File: src/rtl/alu_result_stage.sv
// Registered output stage for the SimpleALU. A two-entry skid buffer lets in_ready
// come straight from a flop, so the stage still passes one result per cycle.
module alu_result_stage #(
    parameter int WIDTH = 32,
    parameter int OP_W  = 5,
    parameter int CNT_W = 16
) (
    input  logic             clock,
    input  logic             reset,
    input  logic [WIDTH-1:0] in_result,
    input  logic [OP_W-1:0]  in_opcode,
    input  logic             in_valid,
    output logic             in_ready,
    output logic [WIDTH-1:0] out_result,
    output logic [OP_W-1:0]  out_opcode,
    output logic             out_isZero,
    output logic             out_valid,
    input  logic             out_ready,
    output logic [CNT_W-1:0] result_count
);

    // Handshake: a transfer happens on a rising edge where valid and ready are both 1.
    // The producer holds its data while valid is high and ready is low, and the
    // consumer side holds out_* stable in the same situation.
    logic             accept;
    logic             drain;
    logic             in_zero;

    logic [WIDTH-1:0] main_result, main_result_n;
    logic [OP_W-1:0]  main_opcode, main_opcode_n;
    logic             main_zero, main_zero_n;
    logic             main_valid, main_valid_n;

    logic [WIDTH-1:0] skid_result, skid_result_n;
    logic [OP_W-1:0]  skid_opcode, skid_opcode_n;
    logic             skid_zero, skid_zero_n;
    logic             skid_valid, skid_valid_n;

    logic             ready_q, ready_n;
    logic [CNT_W-1:0] count_q, count_n;

    assign accept  = in_valid & ready_q;
    assign drain   = main_valid & out_ready;
    assign in_zero = (in_result == '0);

    always_comb begin
        main_result_n = main_result;
        main_opcode_n = main_opcode;
        main_zero_n   = main_zero;
        main_valid_n  = main_valid;
        skid_result_n = skid_result;
        skid_opcode_n = skid_opcode;
        skid_zero_n   = skid_zero;
        skid_valid_n  = skid_valid;
        count_n       = count_q;

        if (drain) begin
            count_n = count_q + CNT_W'(1);
        end

        if (!main_valid || drain) begin
            if (skid_valid) begin
                // Oldest data lives in skid; promote it before taking anything new.
                main_result_n = skid_result;
                main_opcode_n = skid_opcode;
                main_zero_n   = skid_zero;
                main_valid_n  = 1'b1;
                skid_valid_n  = accept;
                if (accept) begin
                    skid_result_n = in_result;
                    skid_opcode_n = in_opcode;
                    skid_zero_n   = in_zero;
                end
            end else if (accept) begin
                main_result_n = in_result;
                main_opcode_n = in_opcode;
                main_zero_n   = in_zero;
                main_valid_n  = 1'b1;
            end else begin
                main_valid_n  = 1'b0;
            end
        end else if (accept) begin
            skid_result_n = in_result;
            skid_opcode_n = in_opcode;
            skid_zero_n   = in_zero;
            skid_valid_n  = 1'b1;
        end

        ready_n = !skid_valid_n;
    end

    always_ff @(posedge clock) begin
        if (reset) begin
            main_result <= '0;
            main_opcode <= '0;
            main_zero   <= 1'b0;
            main_valid  <= 1'b0;
            skid_result <= '0;
            skid_opcode <= '0;
            skid_zero   <= 1'b0;
            skid_valid  <= 1'b0;
            ready_q     <= 1'b0;
            count_q     <= '0;
        end else begin
            main_result <= main_result_n;
            main_opcode <= main_opcode_n;
            main_zero   <= main_zero_n;
            main_valid  <= main_valid_n;
            skid_result <= skid_result_n;
            skid_opcode <= skid_opcode_n;
            skid_zero   <= skid_zero_n;
            skid_valid  <= skid_valid_n;
            ready_q     <= ready_n;
            count_q     <= count_n;
        end
    end

    assign in_ready     = ready_q;
    assign out_valid    = main_valid;
    assign out_result   = main_result;
    assign out_opcode   = main_opcode;
    assign out_isZero   = main_zero;
    assign result_count = count_q;

endmodule
File: config.mk
export PLATFORM = ihp-sg13g2
export DESIGN_NAME = alu_result_stage
export DESIGN_NICKNAME = d
export VERILOG_FILES = /design/src/rtl/alu_result_stage.sv
export SDC_FILE = /design/constraint.sdc
export NUM_CORES = 1
export LEC_CHECK = 0
export BUFFER_PORTS_ARGS = -buffer_cell sg13g2_buf_2
export CAP_MARGIN = 10
export CORE_MARGIN = 18
export CORE_UTILIZATION = 55
export CTS_CLUSTER_DIAMETER = 120
export DETAILED_ROUTE_END_ITERATION = 10
export PLACE_DENSITY_LB_ADDON = 0.05
export REMOVE_ABC_BUFFERS = 1
export SLEW_MARGIN = 10
export SYNTH_ARGS = -nofsm -noshare
export SYNTH_HDL_FRONTEND = slang
export SYNTH_SLANG_ARGS = --single-unit
export TNS_END_PERCENT = 50
File: constraint.sdc
create_clock -name clock -period 1.46 [get_ports clock]
set_input_delay 0.146 -clock clock [delete_from_list [all_inputs] [get_ports clock]]
set_output_delay 0.146 -clock clock [all_outputs]
set_load 0.05 [all_outputs]
==> results_dict.tcl, run 1 <==
set metrics [dict create \
    drv_fanout 1 \
    cellPowerDensity_mw_per_mm2 513 \
    core-area_sq_mm 0.0149 \
    ys_seq_area_share_pct 55.1 \
    ys_ff_latch 95 \
    n_tap_cell 0 \
    endpoint_kind "flop" \
    cts_tree "done" \
    max_freq_mhz 796 \
    cts_setup_buffers 0 \
    drc 0 \
    antenna_found_initial 0 \
    fin_area_sq_mm 0.0110 \
    status "finished with violations" \
    final_nets 789 \
    crit_chain "nor2b_2 > or2_1 > buf_1 > buf_1 > nor2_1 > nor3_1" \
    drive_above_1_share_pct 17.0 \
    via_per_inst 5.19 \
    rows 32 \
    failed_checks "max-fanout violations" \
    diodes 0 \
    synthSimpleGateAreaFrac_pct 24.0 \
    synth-xor-area-share_pct 1.20 \
    crit_cells 6 \
    maxCapViolCount 0 \
    setup_slack_ns 0.204 \
    slowest_stage "dfrbpq_1" \
    die_width_microns 160 \
    syn2layout_area_growth_pct 30.1 \
    finalMaxSlewViolations 0 \
    num_vias 3876 \
    setup_tns_ns 0 \
    post_drt_wl_per_cell_microns 21.6 \
    worstPathRequired_ns 1.66 \
    final-instance-count-excl-fill 747 \
    clock_latency_ns 0.34 \
    cts_resized 0 \
    dpl-instance-area_sq_mm 0.0101 \
    cp.buffers_inverters 2 \
    grt_pass1_wl_microns 25800 \
    critPathMostFrequentCell "buf_1" \
    grt_usage_pct 8.72 \
    start_kind "flop" \
    initial_utilization_pct 56.6 \
    grt_pass1_vias 4097 \
    final_util_pct 73.6 \
    worst_ep_arrival_time_ns 1.45 \
    whs_path_depth 3 \
    netlist_area_sq_mm 0.00844 \
    drt-total-wl_microns 16100 \
    worstMarginPinSlew_ns 0.290 \
    dieArea_sq_mm 0.0256 \
    ys_top_cells_by_area "dfrbpq_1, mux2_1, nor2_1, nand2_1, a21oi_1" \
    portBuffers 96 \
    synth_compound_area_share_pct 6.60 \
    htree_levels 4 \
    die_h_microns 160 \
    routabilityCongestion 0.505 \
    rsz0062_at_grt "false" \
    pin_count 97 \
    synth_warnings 1 \
    hold_viol_final 0 \
    cts_buffers 17 \
    clk_path_buf_depth 2 \
    fin_worst_hold_slack_ns 0.00520 \
    yosys.area.top_type "dfrbpq_1" \
    grt_max_degree 17 \
    hold_class "input pin to flop" \
    cts_root_buf "buf_4" \
    cts_num_sinks 95 \
    ir_worst_vdd_mv 9.05 \
    crit_type "flop to flop" \
    clock_skew_ns 0.00357 \
    dp_slack_ns 0.198 \
    reg2reg_depth 6 \
    min_period_ns 1.26 \
    min_period_over_period_pct 86.0 \
    synth_cell_type_count 30 \
    fill_cells 714 \
    grt-ovfl-total 0 \
    critPathTopFamily "simple AND/OR/NAND/NOR gates" \
    synthCells 491 \
    dr.pass1.iters 4 \
    synth.area.mux_share_pct 8.17 \
    hpwl_microns 12500 \
    p_leak_nw 302 \
    synth_top_area_share_pct 55.1 \
    ant_nets 0 \
    max_stage_delay_ns 0.24 \
    path_clk_slew_ns 0.04 \
    synth_comb_area_leader "simple AND/OR/NAND/NOR gates" \
    avgSynthCellArea_sq_um 17.2 \
    initialDrtViolationCount 194 \
    setup_viol 0 \
    total_power_mw 5.63 \
    dp.cells 696 \
    max-slew-margin-rel_pct 88.4 \
    cp_max_fo 8 \
]
[registers in the layout, indices dropped and copies added, names as in the netlist]
register	cells
out_valid	1
out_isZero	1
skid_valid	1
skid_opcode	5
result_count	16
out_result	32
in_ready	1
skid_zero	1
out_opcode	5
skid_result	32
[cells in the mapped netlist (all sizes together)]
master and number:
dfrbpq 95, nor2 85, nand2 78, a21oi 49, buf 39, nor3 39, mux2 38, nor4 10
o21ai 10, nand4 7, or3 7, nand3 6, inv 5, xnor2 4, and2 3, nor2b 3
or2 3, xor2 3, and4 2, nand2b 2, and3 1, nand3b 1, tiehi 1
[worst reg2reg max path: cells and delay by family, from the launching register on]
family,cells,stage delay (ns)
DFF,1,0.24
and+or+nand+nor,4,0.59
buffers and inverters,2,0.28
[report_power, final]
| part | switching [mW] | internal, mW |
|---|---|---|
| registers | 0.0307 | 3.63 |
| clock network | 0.621 | 0.828 |
| logic | 0.323 | 0.206 |
| total | 0.975 | 4.66 |
[path summary, 6_finish.rpt]
path / from / endpoint / slack [ns]
worst min register to register: skid_result[14]$_SDFFE_PP0P_ / skid_result[14]$_SDFFE_PP0P_ / 0.30
worst max-delay path: out_valid$_SDFFE_PP0P_ / out_result[29]$_SDFFE_PP0P_ / 0.20
worst min-delay path: in_result[24] / skid_result[24]$_SDFFE_PP0P_ / 0.005
worst max register to register: out_valid$_SDFFE_PP0P_ / out_result[29]$_SDFFE_PP0P_ / 0.20
[what timing repair did]
action,4_1_cts,5_1_grt
setup endpoints to repair,0,0
hold endpoints to repair,25,8
hold buffers,25,8
[area by class of cell]
| cell class | count | area [sq um] | area share, % |
|---|---|---|---|
| multi-input cells | 351 | 3380 | 30.8 |
| flip-flops and latches | 95 | 4650 | 42.4 |
| clock buffers | 17 | 392 | 3.57 |
| tie cells | 95 | 689 | 6.28 |
| repair buffers | 183 | 1840 | 16.7 |
| clock inverters | 1 | 5.44 | 0.0495 |
| inverters | 5 | 27.2 | 0.248 |
[metal layers]
layer   up-vias  share of wire (%)  GRT usage, %  routed length, microns
Metal2     1691                 57          23.0                    9170
Metal5        -                  0             0                       0
Metal4        0                1.6         0.124                     252
Metal3       47                 42          13.0                    6720
Metal1     2138                  -             -                       -
[placed cells by master, fill, tap and decap left out, drive strengths merged, types with 3 or more instances in the layout]
master       synthesis  final
or3                  7      7
mux2                38     38
nor3                39     39
or2                  3      3
xor2                 3      3
nand2               78     78
o21ai               10     10
dlygate4sd3          0     33
dfrbpq              95     95
buf                 39    167
and2                 3      3
tiehi                1     95
nand3                6      6
a21oi               49     49
nor4                10     10
nor2                85     85
inv                  5      6
xnor2                4      4
nor2b                3      3
nand4                7      7
[cells by family after synthesis]
| family | Yosys count |
|---|---|
| other | 1 |
| AOI/OAI and AO/OA | 59 |
| muxes | 38 |
| DFF | 95 |
| and+or+nand+nor | 247 |
| xor gates and xnor gates | 7 |
| buffers and inverters | 44 |
Power figures use the tool's default switching activity.
==> run 2, diff against run 1 <==
--- a/config.mk
+++ b/config.mk
@@ -17,4 +17,4 @@
 export SYNTH_ARGS = -nofsm -noshare
 export SYNTH_HDL_FRONTEND = slang
 export SYNTH_SLANG_ARGS = --single-unit
-export TNS_END_PERCENT = 50
+export TNS_END_PERCENT = 10
==> constraint.sdc (replaced) <==
create_clock -name clock -period 1.4 [get_ports clock]
set_input_delay 0.14 -clock clock [delete_from_list [all_inputs] [get_ports clock]]
set_output_delay 0.14 -clock clock [all_outputs]
set_load 0.05 [all_outputs]
==> run 2 against run 1 <==
The flow still finishes with violations (max-fanout violations). Design area grew 0.96%. Via count rose by 2.4%. Fmax up 2.7%. Non-clock buffer count is 4 higher. Worst setup slack got worse by 0.027 ns. Clock-buffer cell count unchanged. Routed wire length grew 1.5%. Cell count is 0.54% higher.
==> results_dict.tcl, run 2 (same netlist as run 1, synthesis figures left out) <==
set metrics [dict create \
    drv_fanout 1 \
    clk_path_buf_depth 2 \
    worstReg2RegEnd "result_count[9]$_SDFFE_PP0P_" \
    p_leak_nw 306 \
    crit_type "flop to flop" \
    cts_tree "done" \
    dp_slack_ns 0.202 \
    cts_buffers 17 \
    rrSetupSlack_ns 0.18 \
    cts_num_sinks 95 \
    fin_area_sq_mm 0.0111 \
    critPathTopFamily "simple AND/OR/NAND/NOR gates" \
    max_freq_mhz 818 \
    endpoint_kind "flop" \
    cp.buffers_inverters 2 \
    cp_max_fo 7 \
    rsz0062_at_grt "false" \
    grt_max_degree 17 \
    max_stage_delay_ns 0.24 \
    hpwl_microns 12400 \
    n_tap_cell 0 \
    num_vias 3968 \
    rows 32 \
    worstMarginPinSlew_ns 0.407 \
    setup_tns_ns 0 \
    dp.cells 695 \
    initial_utilization_pct 56.6 \
    grt-ovfl-total 0 \
    pin_count 97 \
    failed_checks "max-fanout violations" \
    cts_root_buf "buf_4" \
    drt-total-wl_microns 16400 \
    crit_cells 6 \
    min_period_over_period_pct 87.4 \
    clock_latency_ns 0.34 \
    grt_usage_pct 8.89 \
    final-instance-count-excl-fill 751 \
    worstPathRequired_ns 1.61 \
    maxCapViolCount 0 \
    grt_pass1_wl_microns 26500 \
    dieArea_sq_mm 0.0256 \
    setup_viol 0 \
    post_drt_wl_per_cell_microns 21.8 \
    clock_skew_ns 0.00543 \
    fin_worst_hold_slack_ns 0.0896 \
    antenna_found_initial 0 \
    final_cell_mix "buf_2, dfrbpq_1, tiehi" \
    die_width_microns 160 \
    via_per_inst 5.28 \
    critPathMostFrequentCell "buf_1" \
    cts_setup_buffers 0 \
    initialDrtViolationCount 195 \
    final_common_cell "buf_2" \
    diodes 0 \
    cellPowerDensity_mw_per_mm2 532 \
    timing.rr.start "result_count[0]$_SDFFE_PP0P_" \
    slowest_stage "and4_1" \
    setup_slack_ns 0.177 \
    die_h_microns 160 \
    cts_resized 0 \
    htree_levels 4 \
    start_kind "flop" \
    syn2layout_area_growth_pct 31.3 \
    min_period_ns 1.22 \
    endpoint "result_count[9]$_SDFFE_PP0P_" \
    total_power_mw 5.90 \
    hp-start "out_ready" \
    grt_pass1_vias 4176 \
    dr.pass1.iters 4 \
    max-slew-margin-rel_pct 83.8 \
    critPathLaunch "result_count[0]$_SDFFE_PP0P_" \
    status "finished with violations" \
    worst_ep_arrival_time_ns 1.43 \
    reg2reg_depth 6 \
    hold_class "input pin to flop" \
    core-area_sq_mm 0.0149 \
    ir_worst_vdd_mv 8.05 \
    drc 0 \
    portBuffers 96 \
    finalMaxSlewViolations 0 \
    drive_above_1_share_pct 17.8 \
    dpl-instance-area_sq_mm 0.0101 \
    final_nets 793 \
    routabilityCongestion 0.501 \
    ant_nets 0 \
    final_util_pct 74.3 \
    path_clk_slew_ns 0.04 \
    hold_viol_final 0 \
    crit_chain "and4_1 > nand4_1 > buf_1 > buf_1 > or3_1 > a21oi_1" \
]
run 2: cell count changes in the layout (fill, tap and decap cells not counted), sizes merged:
cell	change
buf	-1
dlygate4sd3	+5
run 2: routing by layer:
layer   global-route usage (%)  wire, microns  up-vias
Metal1                       -              -     2147
Metal2                    23.9           9180     1716
Metal3                    12.9           6730       92
Metal4                  0.0710            374       13
Metal5                       0            101        -
run 2: timing repair:
item,in CTS,in global routing
hold endpoints to repair,37,0
hold buffers,38,0
endpoints found under the setup margin,0,0
run 2: area by class of cell:
type,count,area [sq um]
timing repair buffer,187,1950
inverter,5,27.2
clock inverter,1,5.44
tie,95,689
fill,676,3830
clock buffer,17,392
multi-input combinational,351,3380
sequential,95,4650
run 2: power by group:
group | total [mW] | internal (mW) | switching, mW
clock network | 1.52 | 0.864 | 0.655
registers | 3.81 | 3.78 | 0.0322
logic | 0.569 | 0.229 | 0.340
total | 5.90 | 4.87 | 1.03
run 2: worst register-to-register path: stages, from the launching register on:
cell	delay, ns
dfrbpq_1	0.23
and4_1	0.24
nand4_1	0.13
buf_1	0.15
buf_1	0.12
or3_1	0.14
a21oi_1	0.07
run 2: how the worst min path moves through the flow:
stage | end | cells past startpoint
6_report | result_count[0]$_SDFFE_PP0P_ | 4
5_1_grt | result_count[0]$_SDFFE_PP0P_ | 4
4_1_cts | result_count[0]$_SDFFE_PP0P_ | 4
3_5_place_dp | skid_result[2]$_SDFFE_PP0P_ | 2
3_3_place_gp | skid_result[3]$_SDFFE_PP0P_ | 2
2_1_floorplan | result_count[10]$_SDFFE_PP0P_ | 1
==> run 3, diff against run 2 <==
==> constraint.sdc (replaced) <==
create_clock -name clock -period 1.3 [get_ports clock]
set_input_delay 0.13 -clock clock [delete_from_list [all_inputs] [get_ports clock]]
set_output_delay 0.13 -clock clock [all_outputs]
set_load 0.05 [all_outputs]
==> run 3 against run 2 <==
Flip-flop and latch count stayed put. Global-route usage is 0.058 points higher. Sequential power is 7.9% higher. Design area is 0.13% lower. Clock power is 7% higher. Fmax is 3.8% higher. The flow still finishes with violations (max-fanout violations). Combinational power is 6.9% higher. Via count is 0.96% higher. Cell count is 0.27% higher. Worst hold slack worse by 0.023 ns.
==> results_dict.tcl, run 3 (same netlist as run 1, synthesis figures left out) <==
set metrics [dict create \
    drive_above_1_share_pct 17.4 \
    maxCapViolCount 0 \
    cts_root_buf "buf_4" \
    failed_checks "max-fanout violations" \
    worstMarginPinSlew_ns 0.272 \
    combinationalPowerShare_pct 9.6 \
    core-area_sq_mm 0.0149 \
    multiInputGateArea_sq_mm 0.00338 \
    grt_pass1_wl_microns 26600 \
    via_per_inst 5.32 \
    routabilityCongestion 0.499 \
    hpwl_microns 12700 \
    cts_setup_buffers 0 \
    slowest_stage "dfrbpq_1" \
    cts_num_sinks 95 \
    internal_power_mw 5.24 \
    cp.buffers_inverters 2 \
    hold_viol_final 0 \
    path_clk_slew_ns 0.03 \
    rows 32 \
    max_freq_mhz 849 \
    min_period_over_period_pct 90.6 \
    diodes 0 \
    final_cell_mix "buf_2, dfrbpq_1, tiehi" \
    cts_buffers 17 \
    num_vias 4006 \
    cellPowerDensity_mw_per_mm2 572 \
    clock_skew_ns 0.00438 \
    switching_share_pct 17.2 \
    cp_max_fo 8 \
    final_nets 795 \
    syn2layout_area_growth_pct 31.2 \
    dieArea_sq_mm 0.0256 \
    initialDrtViolationCount 236 \
    hold_class "input pin to flop" \
    p_clk_share_pct 25.6 \
    seq_power_share_pct 64.8 \
    wl_metal3_microns 6520 \
    worstPathRequired_ns 1.51 \
    status "finished with violations" \
    max-slew-margin-rel_pct 89.1 \
    pin_count 97 \
    drv_fanout 1 \
    portBuffers 96 \
    antenna_found_initial 0 \
    htree_levels 4 \
    dr_wl_metal4_microns 747 \
    grt_max_degree 17 \
    die_h_microns 160 \
    setup_viol 0 \
    cts_tree "done" \
    p_leak_nw 311 \
    finalMaxSlewViolations 0 \
    clock_latency_ns 0.34 \
    critPathTopFamily "simple AND/OR/NAND/NOR gates" \
    grt-ovfl-total 0 \
    layout.area.seq_sq_mm 0.00465 \
    grt_usage_pct 8.95 \
    drc 0 \
    initial_utilization_pct 56.6 \
    grt_pass1_vias 4118 \
    dr.pass1.iters 4 \
    ant_nets 0 \
    fill_cells 651 \
    final_util_pct 74.2 \
    dp.cells 698 \
    rsz0062_at_grt "false" \
    metal2_length_microns 9200 \
    die_width_microns 160 \
    ir_worst_vdd_mv 12.8 \
    power_switching_mw 1.09 \
    endpoint_kind "flop" \
    min_period_ns 1.18 \
    max_stage_delay_ns 0.24 \
    drt-total-wl_microns 16500 \
    clk_path_buf_depth 2 \
    n_tap_cell 0 \
    crit_chain "and4_1 > nand4_1 > buf_2 > buf_2 > or3_1 > a21oi_1" \
    crit_type "flop to flop" \
    worst_ep_arrival_time_ns 1.39 \
    final-instance-count-excl-fill 753 \
    final_common_cell "buf_2" \
    start_kind "flop" \
    critPathMostFrequentCell "buf_2" \
    post_drt_wl_per_cell_microns 21.9 \
]
run 3: changes by cell type in the layout (fill, tap and decap cells not counted):
cell	delta
buf_1	+7
buf_2	-3
buf_8	-1
dlygate4sd3_1	-1
or2_1	-1
or2_2	+1
run 3: final timing paths:
check | to | slack [ns] | start | cells after the start
setup / recovery | result_count[9]$_SDFFE_PP0P_ | 0.12 | out_valid$_SDFFE_PP0P_ | 6
hold / removal | skid_zero$_SDFFE_PP0P_ | 0.07 | reset | 3
hold reg to reg | skid_result[14]$_SDFFE_PP0P_ | 0.30 | skid_result[14]$_SDFFE_PP0P_ | 2
setup reg to reg | result_count[9]$_SDFFE_PP0P_ | 0.12 | out_valid$_SDFFE_PP0P_ | 6
run 3: worst reg2reg max path, stage by stage (launching register included):
cell and delay (ns):
dfrbpq_1 0.24, and4_1 0.24, nand4_1 0.12, buf_2 0.14, buf_2 0.11, or3_1 0.13
a21oi_1 0.07
run 3: cell type report:
class / instances / area share (%)
sequential: 95 / 42.0
multi-input combinational: 351 / 30.5
timing repair buffer: 189 / 17.4
tie: 95 / 6.22
clock buffer: 17 / 3.54
inverter: 5 / 0.246
clock inverter: 1 / 0.0491
run 3: repair_timing:
item	CTS	global route
hold buffers	37	0
resized for setup	0	2
endpoints found under the setup margin	0	3
hold endpoints to repair	37	0
run 3: per-layer routing:
layer   track usage (%)  share of wire (%)  vias up
Metal1                -                  -     2156
Metal2             24.4                 56     1741
Metal3             12.7                 40      106
Metal4            0.231                4.5        3
Metal5                0              0.030        -
run 3: through the flow:
stage	hold WS, ns	instance area (sq um)	total power, mW	setup TNS (ns)	worst slack (ns)
floorplan	0.180	8750	4.46	-59.28	-0.861
global placement	0.282	10100	4.67	0	0.173
detailed placement	0.291	10100	4.68	0	0.136
CTS	0.0644	11100	6.37	0	0.117
global route	0.0573	11100	6.54	0	0.00730
finish	0.0670	11100	6.34	0	0.122
run 3: power groups by stage:
stage | combinational, mW | sequential [mW] | clock, mW
CTS | 0.605 | 4.11 | 1.66
detailed placement | 0.534 | 4.15 | 0
global route | 0.664 | 4.11 | 1.77
finish | 0.608 | 4.11 | 1.62
floorplan | 0.173 | 4.28 | 0
global placement | 0.527 | 4.14 | 0
